[config.mk]
export PLATFORM = asap7
export DESIGN_NAME = output_signature_monitor
export DESIGN_NICKNAME = d
export VERILOG_FILES = /design/src/rtl/monitor_pkg.sv /design/src/rtl/misr16.sv /design/src/rtl/output_signature_monitor.sv
export SDC_FILE = /design/constraint.sdc
export NUM_CORES = 1
export LEC_CHECK = 0
export BUFFER_PORTS_ARGS = -buffer_cell BUFx4_ASAP7_75t_R
export CORE_MARGIN = 1.2
export CORE_UTILIZATION = 50
export CORNER = TC
export CTS_CLUSTER_SIZE = 24
export DETAILED_ROUTE_END_ITERATION = 8
export PLACE_DENSITY_LB_ADDON = 0.3
export SYNTH_ARGS = -nofsm -noshare
export SYNTH_HDL_FRONTEND = slang
export SYNTH_HIERARCHICAL = 1
export SYNTH_MINIMUM_KEEP_SIZE = 0
export SYNTH_SLANG_ARGS = --single-unit
[constraint.sdc]
# times in ps, capacitances in fF
create_clock -name bertaClock -period 320 [get_ports bertaClock]
set_clock_uncertainty 15 [all_clocks]
set_input_delay 32 -clock bertaClock [delete_from_list [all_inputs] [get_ports bertaClock]]
set_output_delay 32 -clock bertaClock [all_outputs]
set_load 10 [all_outputs]
[src/rtl/monitor_pkg.sv]
// Shared types and default constants for the output signature monitor.
package monitor_pkg;

    typedef enum logic [1:0] {
        IDLE   = 2'd0,
        SETTLE = 2'd1,
        RUN    = 2'd2,
        DONE   = 2'd3
    } mon_state_t;

    localparam logic [15:0] DEFAULT_POLY = 16'h1021;
    localparam logic [15:0] DEFAULT_SEED = 16'h0000;

endpackage

[src/rtl/misr16.sv]
// 16-bit multiple-input signature register; clear loads SEED and wins over en.
module misr16
    import monitor_pkg::*;
#(
    parameter int unsigned DW   = 16,
    parameter logic [15:0] POLY = DEFAULT_POLY,
    parameter logic [15:0] SEED = DEFAULT_SEED
) (
    input  logic          clk,
    input  logic          clear,
    input  logic          en,
    input  logic [DW-1:0] data,
    output logic [15:0]   sig
);

    logic [15:0] sig_q;
    logic [15:0] sig_d;

    always_comb begin
        sig_d = sig_q;
        if (clear) begin
            sig_d = SEED;
        end else if (en) begin
            sig_d = {sig_q[14:0], 1'b0} ^ (sig_q[15] ? POLY : 16'h0000) ^ 16'(data);
        end
    end

    always_ff @(posedge clk) begin
        sig_q <= sig_d;
    end

    assign sig = sig_q;

endmodule

[src/rtl/output_signature_monitor.sv]
// Captures a programmable window of netlist outputs into a MISR signature,
// counting output changes and recording the index of the first change.
module output_signature_monitor
    import monitor_pkg::*;
#(
    parameter int unsigned WIDTH         = 15,
    parameter int unsigned CYC_W         = 16,
    parameter int unsigned SETTLE_CYCLES = 2,
    parameter logic [15:0] POLY          = DEFAULT_POLY,
    parameter logic [15:0] SEED          = DEFAULT_SEED
) (
    input  logic             bertaClock,
    input  logic             global_reset,
    input  logic [WIDTH-1:0] dut_out,
    input  logic             start,
    input  logic [CYC_W-1:0] capture_len,
    output logic             busy,
    output logic             done,
    output logic [15:0]      sig,
    output logic [CYC_W-1:0] change_count,
    output logic             first_change_valid,
    output logic [CYC_W-1:0] first_change_idx
);

    mon_state_t       state_q, state_d;
    logic [CYC_W-1:0] len_q, len_d;
    logic [CYC_W-1:0] settle_cnt_q, settle_cnt_d;
    logic [CYC_W-1:0] idx_q, idx_d;
    logic [WIDTH-1:0] prev_q, prev_d;
    logic [CYC_W-1:0] change_count_q, change_count_d;
    logic             fc_valid_q, fc_valid_d;
    logic [CYC_W-1:0] fc_idx_q, fc_idx_d;
    logic             busy_q, busy_d;
    logic             done_q, done_d;
    logic             misr_clear_c;
    logic             misr_en_c;

    // Next-state, counters and change detection.
    always_comb begin
        state_d        = state_q;
        len_d          = len_q;
        settle_cnt_d   = settle_cnt_q;
        idx_d          = idx_q;
        prev_d         = prev_q;
        change_count_d = change_count_q;
        fc_valid_d     = fc_valid_q;
        fc_idx_d       = fc_idx_q;
        misr_clear_c   = 1'b0;
        misr_en_c      = 1'b0;

        unique case (state_q)
            IDLE, DONE: begin
                if (start) begin
                    state_d        = SETTLE;
                    len_d          = capture_len;
                    settle_cnt_d   = '0;
                    idx_d          = '0;
                    change_count_d = '0;
                    fc_valid_d     = 1'b0;
                    fc_idx_d       = '0;
                    misr_clear_c   = 1'b1;
                end
            end
            SETTLE: begin
                prev_d       = dut_out;
                settle_cnt_d = settle_cnt_q + CYC_W'(1);
                if (settle_cnt_q == CYC_W'(SETTLE_CYCLES - 1)) begin
                    state_d = (len_q == '0) ? DONE : RUN;
                end
            end
            RUN: begin
                misr_en_c = 1'b1;
                if (dut_out != prev_q) begin
                    if (change_count_q != '1) begin
                        change_count_d = change_count_q + CYC_W'(1);
                    end
                    if (!fc_valid_q) begin
                        fc_valid_d = 1'b1;
                        fc_idx_d   = idx_q;
                    end
                end
                prev_d = dut_out;
                idx_d  = idx_q + CYC_W'(1);
                if (idx_q == len_q - CYC_W'(1)) begin
                    state_d = DONE;
                end
            end
            default: state_d = IDLE;
        endcase

        busy_d = (state_d == SETTLE) || (state_d == RUN);
        done_d = (state_d == DONE);
    end

    always_ff @(posedge bertaClock) begin
        if (global_reset) begin
            state_q        <= IDLE;
            len_q          <= '0;
            settle_cnt_q   <= '0;
            idx_q          <= '0;
            prev_q         <= '0;
            change_count_q <= '0;
            fc_valid_q     <= 1'b0;
            fc_idx_q       <= '0;
            busy_q         <= 1'b0;
            done_q         <= 1'b0;
        end else begin
            state_q        <= state_d;
            len_q          <= len_d;
            settle_cnt_q   <= settle_cnt_d;
            idx_q          <= idx_d;
            prev_q         <= prev_d;
            change_count_q <= change_count_d;
            fc_valid_q     <= fc_valid_d;
            fc_idx_q       <= fc_idx_d;
            busy_q         <= busy_d;
            done_q         <= done_d;
        end
    end

    // Reset shares the seed-load path so the signature returns to SEED with everything else.
    misr16 #(
        .DW   (WIDTH),
        .POLY (POLY),
        .SEED (SEED)
    ) u_misr (
        .clk   (bertaClock),
        .clear (global_reset | misr_clear_c),
        .en    (misr_en_c),
        .data  (dut_out),
        .sig   (sig)
    );

    assign busy               = busy_q;
    assign done               = done_q;
    assign change_count       = change_count_q;
    assign first_change_valid = fc_valid_q;
    assign first_change_idx   = fc_idx_q;

endmodule

==> results.md, run 1 <==
- CTS HTree Levels: 4
- Violated checks: setup timing
- Routed Antenna Nets: 0
- Crit-path max FO: 7
- HP Class: primary input to flip-flop
- Reg2reg start: change_count[2]
- Final worst slack: -9.986 ps
- Syn Inst Count: 762
- Initial DRC Count: 172
- Pre-antenna DRT Iters: 4
- Crit path max-delay cell type: DFFHQNx1
- Final Non-Filler Cells: 1085
- Largest cells by area after synthesis: DFFHQNx1 34%, NAND2x1 6.0%, OA211x2 5.7%
- MaxCap Viol Count: 0
- CTS sink cnt: 116
- Worst-Margin Slew: 149.1 ps
- P&R area growth vs syn: 28.05%
- Hold path startpoint: capture_len[14]
- PwrDens: 10770 mW/mm^2
- Sequential area share after synthesis: 34.02%
- Die X: 16.50 um
- Clock root buffer: BUFx4
- Most common cell in the netlist: DFFHQNx1
- Final Instance Area: 127.3 sq um
- Die Ht: 16.50 um
- Yosys top cell by area: DFFHQNx1
- I/O pin count: 85
- Worst EP arrival: 378 ps
- Core footprint: 193.3 sq um
- Mapped Area: 99.42 sq um
- Largest net degree at the start of global routing: 48
- Total CTS buffers: 17
- Crit path max-delay family: simple AND/OR/NAND/NOR gates
- Fin crit period: 330.0 ps
- Critical path class: flip-flop to flip-flop
- GRT Util Overall: 9.894%
- Synth Flop Type: DFFHQNx1
- Die area: 272.3 sq um
- Insertion delay to the later sink of the worst-skew pair: 84 ps
- Port bufs: 84
- Synth warn: 33
- Final Util: 65.85%
- Final-stage net count: 1004
- Syn Area/Cell: 0.1305 sq um
- Post-Syn Nets: 796
- Fin Hold WS: 6.871 ps
- Clk buf depth: 2
- DR vias/cell: 7.124
- Critical Path RT: 368 ps
- Async set-reset flop share out of synthesis: 0%
- Pins Over Slew Limit: 0
- Final wirelength: 2.193 mm
- Number of global-route vias before repair: 7310
- CP bufs+invs: 1
- Worst-path clk slew: 16 ps
- GPL Wtd Cong: 0.6074
- First-pass GRT wire length: 3.517 mm
- Initial Utilization: 51.43%
- Commonest cells in the netlist: 116 x DFFHQNx1, 88 x INVx1, 68 x NAND2x1
- Yosys cell types: 41
- DPL Wire Length: 1.578 mm
- Max_slew headroom: 53.41%
- CP startpoint: change_count[2]
- Share of post-route cells with drive strength above 1: 47.81%
- Period utilization: 103.1%
- Cell Chain, Critical Path: OR3x2 -> OR4x1 -> OR5x1 -> OR3x1 -> BUFx6f -> AO31x2 -> AOI21x1
- Dpl cells: 979
- Post-DP Area: 114.5 sq um
- Global route overflow: 0
- RSZ-0062 raised after global routing: true
- CP Capture Type: flip-flop
- Via count: 7729
- Leakage: 130.2 nW
- Status: complete, but fails checks
- # diodes: 0
- CP peak stage delay: 55 ps
- Total power: 1.372 mW
- WL/cell: 2.021 um
- Max frequency: 3030 MHz
- Hold Violations, Final: 0
- Worst vdd ir: 0.004343 V
- Yosys reg bits: 116
- CTS tree: built
- # rows: 51
- Final setup vio count: 14
- Area share of the largest cell type after synthesis: 34.02%
- DRC Markers: 0
- Startpoint types: flip-flop
layout by cell type (no fill, tap or decap), types with 12 or more instances in the layout:
| cell | instances |
|---|---|
| OA211x2 | 49 |
| OR4x1 | 26 |
| NAND2x1 | 68 |
| NOR2x1 | 19 |
| AND4x1 | 18 |
| BUFx3 | 78 |
| AO21x1 | 34 |
| AND2x2 | 29 |
| DFFHQNx1 | 115 |
| OR3x1 | 46 |
| BUFx4 | 85 |
| OR2x2 | 12 |
| INVx1 | 85 |
| OA21x2 | 18 |
| XNOR2x2 | 33 |
| BUFx2 | 62 |
| AOI21x1 | 34 |
| BUFx10 | 19 |
| XOR2x2 | 28 |
| AND3x1 | 18 |
metrics by stage:
step	TNS, ps	setup slack [ps]
global placement	-41.10	-4.365
finish	-72.74	-9.986
floorplan	-656.9	-44.98
CTS	-30.50	-4.705
detailed placement	-114.2	-8.961
global route	-192.7	-14.47
kinds of logic after synthesis:
group	share of synthesized area (%)
and+or+nand+nor	26.43
AOI/OAI and AO/OA	21.75
buffers and inverters	7.479
DFF	34.02
xor gates and xnor gates	10.19
adders and majority gates	0.1320
area by class of cell:
cell class	count	area (sq um)
flip-flops and latches	116	33.84
inverters	90	4.039
fillers	884	66.02
clock inverters	7	0.9185
well taps	102	2.974
clock buffers	25	6.080
repair buffers	233	21.26
multi-input cells	512	58.20
sequential cells by signal (all words and copies together), names as in the netlist, 2 cells and up:
name,count
idx_q,16
prev_q,15
u_misr/sig,16
change_count,16
settle_cnt_q,16
len_q,16
first_change_idx,16
state_q,2
routing by layer:
metal / wire, um / global-route usage (%)
M5: 39 / 1.320
M7: 0 / 0
M4: 229 / 3.400
M6: 0 / 0
M2: 837 / 22.79
M3: 1086 / 20.36
power by group:
group	internal, mW	switching (mW)
sequential	0.458	0.0147
combinational	0.139	0.132
clock	0.418	0.209
total	1.02	0.356
worst reg2reg max path, stage by stage, from the launching register on:
cell	delay, ps
DFFHQNx1	55
OR3x2	39
OR4x1	42
OR5x1	54
OR3x1	43
BUFx6f	26
AO31x2	25
AOI21x1	11
final timing paths:
| check | endpoint | cells after the start | slack, ps |
|---|---|---|---|
| max | change_count[14] | 7 | -10 |
| min | len_q[14] | 4 | 7 |
| min reg2reg | first_change_idx[7] | 2 | 52 |
| max reg2reg | change_count[14] | 7 | -10 |
timing repair:
item | 4_1_cts | 5_1_grt
setup buffers | 3 | 8
hold buffers | 62 | 0
pin swaps | 5 | 7
endpoints found under the setup margin | 18 | 40
gates cloned | 0 | 1
resized for setup | 4 | 8
endpoints found under the hold margin | 31 | 0
Power figures use the tool's default switching activity.
==> inputs of run 2 (changes only) <==
- CORE_MARGIN: 1.2 -> 1
- REMOVE_ABC_BUFFERS: default -> 1
==> results.md, run 2 (synthesized netlist as in run 1, its figures left out) <==
- Crit-path max FO: 4
- Status: complete, but fails checks
- DR vias/cell: 7.205
- Commonest non-fill, non-tap cell in the layout: DFFHQNx1
- Flop pwr share: 34.4%
- Initial DRC Count: 176
- Critical path class: flip-flop to flip-flop
- P_sw: 356.5 uW
- Max_slew headroom: 49.59%
- Insertion delay to the later sink of the worst-skew pair: 85 ps
- Worst EP arrival: 381 ps
- Die X: 16.10 um
- Post-DP Area: 114.9 sq um
- Number of global-route vias before repair: 7548
- CTS HTree Levels: 4
- CTS sink cnt: 116
- PwrDens: 10680 mW/mm^2
- Final Instance Area: 128.5 sq um
- Max Used Layer: M5
- Critical Path RT: 369 ps
- Violated checks: setup timing
- DRC Markers: 0
- CP bufs+invs: 1
- Final setup vio count: 17
- Fin Hold WS: 6.732 ps
- Total CTS buffers: 17
- Routed Antenna Nets: 0
- Die Ht: 16.10 um
- Worst-Margin Slew: 161.3 ps
- Leakage: 132.5 nW
- Cell Chain, Critical Path: OR4x1 -> OR4x1 -> OR5x1 -> OR3x2 -> BUFx3 -> AO31x2 -> AOI21x1
- Period utilization: 103.9%
- Worst-path clk slew: 16 ps
- Die area: 259.2 sq um
- P&R area growth vs syn: 29.24%
- Initial Utilization: 51.43%
- Clock root buffer: BUFx4
- Setup_tns: -138.8 ps
- WL M2: 840 um
- Hold Violations, Final: 0
- Worst vdd ir: 0.004034 V
- Total power: 1.373 mW
- MaxCap Viol Count: 0
- Max frequency: 3008 MHz
- RSZ-0062 raised after global routing: true
- First-pass GRT wire length: 3.589 mm
- Fin crit period: 332.5 ps
- GRT Util Overall: 10.46%
- Crit path max-delay cell type: OR5x1
- CTS tree: built
- M3 wire length: 1.118 mm
- Pre-antenna DRT Iters: 4
- Clk buf depth: 2
- Port bufs: 84
- # diodes: 0
- WL/cell: 2.026 um
- Startpoint types: flip-flop
- # rows: 51
- Via count: 7889
- Share of post-route cells with drive strength above 1: 48.64%
- Pins Over Slew Limit: 0
- Final wirelength: 2.218 mm
- Combinational share of power: 20.3%
- Number of fill cells: 900
- I/O pin count: 85
- M4 routed WL: 188 um
- DPL Wire Length: 1.568 mm
- Switch share: 25.97%
- Global route overflow: 0
- GPL Wtd Cong: 0.5591
- CP peak stage delay: 56 ps
- Crit path max-delay family: simple AND/OR/NAND/NOR gates
- FF-to-FF setup slack: -12 ps
- Core footprint: 193.3 sq um
- CP Capture Type: flip-flop
- HP Class: primary input to flip-flop
- Clock network power share: 45.3%
- Internal: 1.016 mW
- Crit path top cell by count: OR4x1
- Final worst slack: -12.48 ps
- Final-stage net count: 1014
- Most frequent cells in the layout: 115 x DFFHQNx1, 85 x BUFx4, 84 x INVx1, 84 x BUFx3, 67 x NAND2x1
- Largest net degree at the start of global routing: 48
-- run 2: changes by cell type in the layout (fill, tap and decap cells not counted), moves of 2 or more --
cell / delta
INVx2: +2
BUFx3: +6
BUFx4f: -2
AND3x2: -2
BUFx6f: +4
-- run 2: through the flow --
step | utilization [%] | worst slack, ps | instances
2_1_floorplan | - | -195.7 | 718
3_3_place_gp | 59.42 | -13.96 | 982
3_5_place_dp | 59.42 | -21.60 | 982
4_1_cts | 65.69 | -9.917 | 1082
5_1_grt | 66.46 | -17.27 | 1095
6_report | 66.46 | -12.48 | 1095
-- run 2: path summary, 6_finish.rpt --
| path | from | to | cells after the start |
|---|---|---|---|
| worst max register to register | change_count[10] | change_count[8] | 7 |
| worst min-delay path | capture_len[3] | len_q[3] | 4 |
| worst min register to register | first_change_idx[5] | first_change_idx[5] | 2 |
| worst max-delay path | change_count[10] | change_count[8] | 7 |
-- run 2: worst min-delay path, cell delays in order --
cell and delay (ps):
BUFx2 15, BUFx4 24, BUFx2 18, OA211x2 30
-- run 2: power groups by stage --
stage | Clock [mW] | Combinational, mW | Sequential, mW
3_5_place_dp | 0 | 0.252 | 0.486
5_1_grt | 0.639 | 0.289 | 0.473
3_3_place_gp | 0 | 0.248 | 0.485
2_1_floorplan | 0 | 0.181 | 0.491
4_1_cts | 0.623 | 0.268 | 0.473
6_report | 0.622 | 0.279 | 0.472
-- run 2: repair_timing --
| action | 4_1_cts | 5_1_grt |
|---|---|---|
| endpoints found under the setup margin | 23 | 39 |
| hold buffers | 63 | 0 |
| resized for setup | 2 | 10 |
| endpoints found under the hold margin | 35 | 0 |
| pin swaps | 20 | 27 |
| setup buffers | 4 | 13 |
| gates cloned | 1 | 0 |
-- run 2: cell type report --
| type | instances | area (sq um) | share of cell area [%] |
|---|---|---|---|
| Multi-Input combinational cell | 513 | 58.79 | 45.75 |
| Sequential cell | 116 | 33.84 | 26.34 |
| Timing Repair Buffer | 242 | 22.12 | 17.21 |
| Clock buffer | 24 | 5.963 | 4.641 |
| Inverter | 90 | 4.039 | 3.143 |
| Tap cell | 102 | 2.974 | 2.315 |
| Clock inverter | 8 | 0.7727 | 0.6014 |
-- run 2: per-layer routing --
layer / vias up / global-route usage (%)
M7: - / 0
M1: 3093 / -
M3: 422 / 21.78
M2: 4295 / 23.14
M6: 0 / 0
M4: 79 / 2.846
M5: 0 / 2.985
==> inputs of run 3 (changes only) <==
- BUFFER_PORTS_ARGS: -buffer_cell BUFx4_ASAP7_75t_R -> -buffer_cell BUFx2_ASAP7_75t_R
==> results.md, run 3 (synthesized netlist as in run 1, its figures left out) <==
- GPL Wtd Cong: 0.5944
- Reg2Reg Depth: 7
- P_sw: 331.9 uW
- # rows: 51
- Worst-Margin Slew: 165.6 ps
- Fin crit period: 326.6 ps
- Period utilization: 102.1%
- Via count: 7788
- Hold path startpoint: global_reset
- Hold Violations, Final: 0
- Leakage: 124.8 nW
- Worst R2R End: change_count[11]
- Initial DRC Count: 165
- CP Capture Type: flip-flop
- Largest net degree at the start of global routing: 48
- Routed Antenna Nets: 0
- I/O pin count: 85
- WL M2: 839 um
- GRT Util Overall: 10.08%
- Reg2reg start: change_count[10]
- Worst EP arrival: 375 ps
- Switch share: 25.99%
- Critical Path RT: 368 ps
- CTS sink cnt: 116
- Share of post-route cells with drive strength above 1: 49.65%
- CTS HTree Levels: 4
- Worst-path clk slew: 14 ps
- Hold Path Cell Cnt: 5
- DR vias/cell: 7.010
- Final setup vio count: 8
- HP Class: primary input to flip-flop
- Final wirelength: 2.182 mm
- FF-to-FF setup slack: -7 ps
- Die X: 16.10 um
- Post-DP Area: 112.3 sq um
- Multi-input logic area: 58.90 sq um
- Number of fill cells: 963
- Pre-antenna DRT Iters: 4
- Violated checks: setup timing
- P&R area growth vs syn: 26.90%
- Global route overflow: 0
- Max frequency: 3062 MHz
- Number of global-route vias before repair: 7546
- RSZ-0062 raised after global routing: true
- M4 routed WL: 189 um
- Internal: 944.9 uW
- Max_slew headroom: 48.26%
- Die area: 259.2 sq um
- Clk buf depth: 2
- Clock root buffer: BUFx4
- Die Ht: 16.10 um
- Final Util: 65.26%
- Most frequent cells in the layout: 165 x BUFx2, 115 x DFFHQNx1, 85 x BUFx3
- Total power: 1.277 mW
- MaxCap Viol Count: 0
- Clock network power share: 41.0%
- Worst vdd ir: 0.004248 V
- Critical path class: flip-flop to flip-flop
- Commonest non-fill, non-tap cell in the layout: BUFx2
- Flop pwr share: 37.1%
- Final worst slack: -6.571 ps
- # diodes: 0
- Register area: 33.84 sq um
- Pins Over Slew Limit: 0
- Total CTS buffers: 17
- WL/cell: 1.964 um
- Port bufs: 84
- First-pass GRT wire length: 3.464 mm
- Crit-path max FO: 4
- M3 wire length: 1.101 mm
- Initial Utilization: 51.43%
- CTS tree: built
- Core footprint: 193.3 sq um
- Min-Delay Endpoint: change_count[15]
- Insertion delay to the later sink of the worst-skew pair: 84 ps
- DPL Wire Length: 1.557 mm
- Setup_tns: -28.43 ps
- Status: complete, but fails checks
- Final-stage net count: 1030
- Final Instance Area: 126.2 sq um
- PwrDens: 10120 mW/mm^2
- Startpoint types: flip-flop
- DRC Markers: 0
- Combinational share of power: 21.9%
## run 3: cell types whose count changed in the layout (fill, tap and decap cells not counted), sizes merged
cell,previous run,this run
BUF,266,286
INV,98,94
## run 3: area by class of cell
class / instances / share of cell area, %
inverter: 90 / 3.213
clock inverter: 4 / 0.2311
tap: 102 / 2.358
clock buffer: 28 / 4.218
sequential: 116 / 26.82
timing repair buffer: 258 / 16.47
multi-input combinational: 513 / 46.69
## run 3: power by group through the flow
stage          clock network, mW  logic (mW)  registers [mW]
6_report                   0.524       0.280           0.473
2_1_floorplan                  0       0.181           0.491
3_5_place_dp                   0       0.245           0.486
5_1_grt                    0.543       0.290           0.474
4_1_cts                    0.526       0.266           0.473
3_3_place_gp                   0       0.243           0.485
## run 3: what timing repair did
item | in CTS | in global routing
pin swaps | 10 | 23
gates resized for setup | 3 | 9
hold buffers | 79 | 0
cloned | 0 | 1
endpoints found under the hold margin | 34 | 0
setup buffers | 3 | 14
setup endpoints to repair | 19 | 27
## run 3: layer usage
metal,global-route usage (%),share of wire (%),up-vias
M7,0,0,-
M2,22.20,38,4200
M6,0,0,0
M1,-,-,3125
M3,21.34,50,403
M5,2.266,2.4,0
M4,2.937,8.7,60
## run 3: worst max path at each step
stage	from	end	slack, ps	cells after the start
after floorplan	state_q[1]	u_misr/sig[12]	-196	7
after global placement	change_count[5]	change_count[13]	-15	7
after detailed placement	change_count[4]	change_count[6]	-23	7
after CTS	change_count[10]	change_count[11]	-5	7
after global routing	change_count[10]	change_count[11]	-13	7
final	change_count[10]	change_count[11]	-7	7
## run 3: per-stage QoR
step	setup slack (ps)	hold WS (ps)	cells
2_1_floorplan	-195.7	11.71	718
3_3_place_gp	-15.41	50.78	982
3_5_place_dp	-22.68	51.16	982
4_1_cts	-4.891	4.115	1096
5_1_grt	-12.62	2.001	1111
6_report	-6.571	2.407	1111
## run 3: critical path: stages, from the launching register on
cell and delay [ps]:
DFFHQNx1 54, OR4x1 42, OR4x1 41, OR5x1 47, OR3x2 48, BUFx3 26, AO31x2 21, AOI21x1 12
